===== config.mk =====
export PLATFORM = asap7
export DESIGN_NAME = regfile_sb
export DESIGN_NICKNAME = d
export VERILOG_FILES = /design/src/rtl/regfile_sb.sv
export SDC_FILE = /design/constraint.sdc
export NUM_CORES = 2
export LEC_CHECK = 0
export BUFFER_PORTS_ARGS = -buffer_cell BUFx2_ASAP7_75t_R
export CAP_MARGIN = 10
export CORE_AREA = 1.2 1.2 51.9 52.1
export CORNER = TC
export DETAILED_ROUTE_END_ITERATION = 8
export DIE_AREA = 0 0 53.1 53.3
export GPL_TIMING_DRIVEN = 0
export HOLD_SLACK_MARGIN = 8.0
export SLEW_MARGIN = 20
export SYNTH_ARGS = -nofsm -noshare
export SYNTH_HDL_FRONTEND = slang
export SYNTH_SLANG_ARGS = --single-unit

===== constraint.sdc =====
# times in ps, capacitances in fF
create_clock -name clk_i -period 4690 [get_ports clk_i]
set_input_delay 938 -clock clk_i [delete_from_list [all_inputs] [get_ports clk_i]]
set_output_delay 938 -clock clk_i [all_outputs]
set_load 2 [all_outputs]

===== src/rtl/regfile_sb.sv =====
`default_nettype none
// ============================================================================
// Module      : regfile_sb
// Description : Multi-read, dual-write register file with an integrated
//               scoreboard (one busy bit per register). Register 0 is
//               hard-wired to zero and can never become busy.
//
// Optional feature macro: REGFILE_SB_BYPASS_EN
//   undefined : reads return the pre-write value in the cycle of a write,
//               and read_busy_o is the registered busy bit.
//   defined   : same-cycle write data is forwarded to matching read ports
//               (port 1 over port 0), and a register being written this
//               cycle reports not-busy unless it is also being issued.
//
// Ports:
//   clk_i          rising-edge clock
//   reset_i        asynchronous active-high reset (clears data and busy)
//   read_reg_i     NREAD packed read addresses, port k at [k*AW +: AW]
//   read_data_o    NREAD packed read data,      port k at [k*XLEN +: XLEN]
//   read_busy_o    busy bit of each addressed register
//   write0_*       write port 0 (enable, address, data)
//   write1_*       write port 1 (enable, address, data), wins on collision
//   issue_i/_reg_i mark destination register pending at the next edge
//   stall_o        any read port busy, or WAW hit on the issue destination
//
// Revision    : 1.0 - initial release
// ============================================================================
module regfile_sb #(
    parameter int XLEN  = 32,
    parameter int NREGS = 32,
    parameter int NREAD = 2,
    localparam int AW   = (NREGS > 1) ? $clog2(NREGS) : 1
) (
    input  logic                    clk_i,
    input  logic                    reset_i,
    input  logic [NREAD*AW-1:0]     read_reg_i,
    output logic [NREAD*XLEN-1:0]   read_data_o,
    output logic [NREAD-1:0]        read_busy_o,
    input  logic                    write0_i,
    input  logic [AW-1:0]           write0_reg_i,
    input  logic [XLEN-1:0]         write0_data_i,
    input  logic                    write1_i,
    input  logic [AW-1:0]           write1_reg_i,
    input  logic [XLEN-1:0]         write1_data_i,
    input  logic                    issue_i,
    input  logic [AW-1:0]           issue_reg_i,
    output logic                    stall_o
);

    logic [XLEN-1:0]  r_regs [NREGS];
    logic [NREGS-1:0] r_busy;

    logic             w_wr0_en;
    logic             w_wr1_en;
    logic             w_iss_en;
    logic [NREGS-1:0] w_busy_next;
    logic             w_waw;

    // Writes and issues to register 0 are dropped here, so nothing below
    // ever has to special-case them.
    assign w_wr0_en = write0_i && (write0_reg_i != '0);
    assign w_wr1_en = write1_i && (write1_reg_i != '0);
    assign w_iss_en = issue_i  && (issue_reg_i  != '0);

    // Data storage. Port 1 is applied after port 0 so it wins a collision.
    always_ff @(posedge clk_i or posedge reset_i) begin
        if (reset_i) begin
            for (int i = 0; i < NREGS; i++) begin
                r_regs[i] <= '0;
            end
        end else begin
            if (w_wr0_en) begin
                r_regs[write0_reg_i] <= write0_data_i;
            end
            if (w_wr1_en) begin
                r_regs[write1_reg_i] <= write1_data_i;
            end
        end
    end

    // Writes clear busy first, then an issue sets it, so an issue to the
    // register being written leaves it busy.
    always_comb begin
        w_busy_next = r_busy;
        if (w_wr0_en) begin
            w_busy_next[write0_reg_i] = 1'b0;
        end
        if (w_wr1_en) begin
            w_busy_next[write1_reg_i] = 1'b0;
        end
        if (w_iss_en) begin
            w_busy_next[issue_reg_i] = 1'b1;
        end
        w_busy_next[0] = 1'b0;
    end

    always_ff @(posedge clk_i or posedge reset_i) begin
        if (reset_i) begin
            r_busy <= '0;
        end else begin
            r_busy <= w_busy_next;
        end
    end

    generate
        for (genvar k = 0; k < NREAD; k++) begin : g_read
            logic [AW-1:0]   w_addr;
            logic [XLEN-1:0] w_data;
            logic            w_busy;

            assign w_addr = read_reg_i[k*AW +: AW];

            always_comb begin
                w_data = (w_addr == '0) ? '0 : r_regs[w_addr];
                w_busy = r_busy[w_addr];
`ifdef REGFILE_SB_BYPASS_EN
                // Forwarding is suppressed during reset so that the outputs
                // stay at zero while reset_i is held.
                if (!reset_i && (w_addr != '0)) begin
                    if (w_wr1_en && (write1_reg_i == w_addr)) begin
                        w_data = write1_data_i;
                    end else if (w_wr0_en && (write0_reg_i == w_addr)) begin
                        w_data = write0_data_i;
                    end
                    if (((w_wr1_en && (write1_reg_i == w_addr)) ||
                         (w_wr0_en && (write0_reg_i == w_addr))) &&
                        !(w_iss_en && (issue_reg_i == w_addr))) begin
                        w_busy = 1'b0;
                    end
                end
`endif
            end

            assign read_data_o[k*XLEN +: XLEN] = w_data;
            assign read_busy_o[k]              = w_busy;
        end
    endgenerate

    // WAW hazard: issuing to a register that already has a write in flight.
    assign w_waw   = issue_i && r_busy[issue_reg_i];
    assign stall_o = (|read_busy_o) || w_waw;

endmodule
`default_nettype wire

==> results.sh <==
export IMPL_outcome="finished clean"
export IMPL_wl_m4_mm=16.28
export IMPL_cp_endpoint="read_data_o[3]"
export IMPL_nNetsFinal=10330
export IMPL_hp_class="flop to flop"
export IMPL_cts_resized_gates=0
export IMPL_crit_buf_inv=4
export IMPL_die_h_microns=53.30
export IMPL_p_leak_uw=0.8592
export IMPL_holdWs_ps=67.99
export IMPL_synthAdderAreaFrac=0
export IMPL_area_growth_pct=9.905
export IMPL_holdBufCountCts=0
export IMPL_tns_ps=0
export IMPL_r2r_slack_ps=4500
export IMPL_avgSynthCellArea_sq_um=0.1278
export IMPL_wl_per_cell_microns=6.089
export IMPL_cp_start_kind="input pin"
export IMPL_final_antenna_net_count=0
export IMPL_synth_area_leaders="DFFASRHQNx1 (34%), OA211x2 (12%), AO221x1 (10%), NAND2x1 (9.4%), OA21x2 (8.3%)"
export IMPL_grt_pass1_wl_mm=81.88
export IMPL_synthCells=8998
export IMPL_wl_m2_mm=16.60
export IMPL_yosysSeqAreaShare=0.3371
export IMPL_core_area_sq_mm=0.002557
export IMPL_cp_top_family="buffers and inverters"
export IMPL_dieArea_sq_mm=0.002830
export IMPL_synth_comb_area_leader="compound AO/OA/AOI/OAI gates"
export IMPL_grt_setup_unrepaired="no"
export IMPL_drt_iter0_drc=5774
export IMPL_fmax_mhz=438.6
export IMPL_synthXorXnorAreaFrac=0
export IMPL_arrival_ps=1342
export IMPL_yosysTopAreaCellShare=0.3371
export IMPL_synth_cell_area_sq_mm=0.001150
export IMPL_finalWorstSetupSlack_ps=2410
export IMPL_vias=121900
export IMPL_worst_setup_path_end_kind="output port"
export IMPL_tightest_slew_ps=165.7
export IMPL_crit_fanout=10
export IMPL_cts_tree="built"
export IMPL_synth_seq_cells=1023
export IMPL_wirelength_mm=66.03
export IMPL_ys_warn_count=1
export IMPL_place_hpwl_mm=50.75
export IMPL_drive_above_1_share=0.3541
export IMPL_crit_type="input pin to output port"
export IMPL_antenna_cells=0
export IMPL_cts_max_path_buffers=3
export IMPL_grt_pass1_vias=90790
export IMPL_critPathMaxStageDelay_ps=83
export IMPL_initial_core_util=0.4498
export IMPL_postCtsSetupBuffers=0
export IMPL_worst_path_most_repeated_cell="BUFx2"
export IMPL_dr_pass1_iters=5
export IMPL_synth_largest_area_cell="DFFASRHQNx1"
export IMPL_clk_latency_ps=110
export IMPL_ctsHtreeMaxLevel=2
export IMPL_cts_buffers=61
export IMPL_grt_usage=0.2632
export IMPL_row_count=187
export IMPL_portBuffers=124
export IMPL_clk_root_buffer_cell="BUFx16f"
export IMPL_cp_required_ps=3752
export IMPL_wl_m3_mm=26.80
export IMPL_reg2reg_depth=3
export IMPL_fin_crit_sh=0.4862
export IMPL_finalCriticalPeriod_ps=2280
export IMPL_die_w_microns=53.10
export IMPL_cts_sinks=1023
export IMPL_cts_clk_slew_worst_paths_ps=19
export IMPL_routabilityCongestion=0.7904
export IMPL_power_per_cell_area_mw_per_mm2=893.5
export IMPL_synth_compound_area_frac=0.3396
export IMPL_cp_cell_sequence="BUFx2 -> INVx1 -> BUFx2 -> OA211x2 -> OR3x1 -> OA21x2 -> BUFx2"
export IMPL_grt_overflow_total=0
export IMPL_setup_viol=0
export IMPL_vdd_ir_drop_max_uv=503.4
export IMPL_synth_simple_area_share=0.2191
export IMPL_crit_start="read_reg_i[3]"
export IMPL_grt_start_max_net_pins=48
export IMPL_r2r_end="r_regs[463]$_DFF_PP0_"
export IMPL_io_pins=161
export IMPL_relSlewSlack=0.4821
export IMPL_fin_skew_ps=0
export IMPL_drv_slew=0
export IMPL_pre_cts_slack_ps=2447
export IMPL_finalHoldViolations=0
export IMPL_cpMaxStageDelayCell="INVx1"
export IMPL_drv_cap=0
export IMPL_drc=0
export IMPL_ys_types=31
export IMPL_cp_depth=7
export IMPL_r2r_start="r_regs[463]$_DFF_PP0_"
export IMPL_routed_via_density=11.24
-- metrics by stage --
step | utilization | area, sq um | cells | total power, uW
global placement | 0.4772 | 1221 | 10710 | 871.7
floorplan | - | 1195 | 10020 | 765.9
global route | 0.4944 | 1264 | 10840 | 1135
detailed placement | 0.4815 | 1231 | 10730 | 855.0
finish | 0.4944 | 1264 | 10840 | 1130
CTS | 0.4944 | 1264 | 10840 | 1103
-- cell usage in the layout (no fill, tap or decap), types with 2 or more instances in the layout --
cell type    count
BUFx6f          36
OAI21x1          5
INVx5            4
NOR2x1         810
AND4x1           5
AND3x1         186
TIEHIx1       1023
AOI221x1         2
OR2x2            7
BUFx16f         10
OR4x1            2
INVx3           13
OA211x2       1188
BUFx3          130
BUFx24          77
BUFx2         1061
AO21x1         110
DFFASRHQNx1   1023
AO32x1          73
AOI21x1        170
INVx1          657
BUFx10          13
BUFx8           11
OR3x1          535
INVx4            4
NAND2x1       1232
INVx2            3
AND2x2          92
AO221x1        806
OA21x2         933
BUFx12f          3
AND2x4           4
BUFx4f          46
-- synthesized netlist by cell type (all sizes together) --
library cell	n
AND2	96
AND3	186
AND4	5
AND5	1
AO21	110
AO221	806
AO32	73
AO33	1
AOI21	170
AOI221	2
BUF	1148
DFFASRHQN	1023
INV	662
NAND2	1232
NOR2	810
OA21	933
OA211	1188
OA31	1
OAI21	5
OR2	7
OR3	535
OR4	2
OR5	1
TIEHI	1
-- layout make-up --
class,instances,area [sq um]
fillers,14000,1293
multi-input cells,6164,642.7
flip-flops and latches,1023,387.8
plain buffers,1148,90.79
tie cells,1023,44.75
clock buffers,89,30.97
inverters,662,29.07
repair buffers,150,19.83
well taps,563,16.42
clock inverters,21,1.983
-- worst min path at each step --
stage | slack, ps | to | depth (start not counted) | startpoint
6_report | 68 | r_regs[476]$_DFF_PP0_ | 1 | r_regs[476]$_DFF_PP0_
5_1_grt | 71 | r_regs[476]$_DFF_PP0_ | 1 | r_regs[476]$_DFF_PP0_
4_1_cts | 68 | r_regs[476]$_DFF_PP0_ | 1 | r_regs[476]$_DFF_PP0_
3_5_place_dp | 68 | r_regs[476]$_DFF_PP0_ | 1 | r_regs[476]$_DFF_PP0_
3_3_place_gp | 68 | r_regs[476]$_DFF_PP0_ | 1 | r_regs[476]$_DFF_PP0_
2_1_floorplan | 61 | r_regs[467]$_DFF_PP0_ | 1 | r_regs[467]$_DFF_PP0_
-- state kept, by name, indices dropped and copies added, names as in the netlist --
register  flops
r_busy       31
r_regs      992
-- per-layer routing --
layer  part of all wire  GRT usage
M5                0.081     0.1198
M6                0.015    0.01442
M4                 0.25     0.2345
M7              0.00011          0
M3                 0.41     0.4588
M2                 0.25     0.4959
-- report_power, final --
group	switching (uW)	internal (uW)	total [uW]
combinational	217	230	447
sequential	88.2	338	427
clock	107	149	256
total	412	716	1130
-- cell families after synthesis --
| family | after synthesis |
|---|---|
| compound gates | 3289 |
| buf+inv | 1810 |
| flops | 1023 |
| other cells | 1 |
| simple gates | 2875 |
Note: power is estimated with default switching activity, not from simulation.
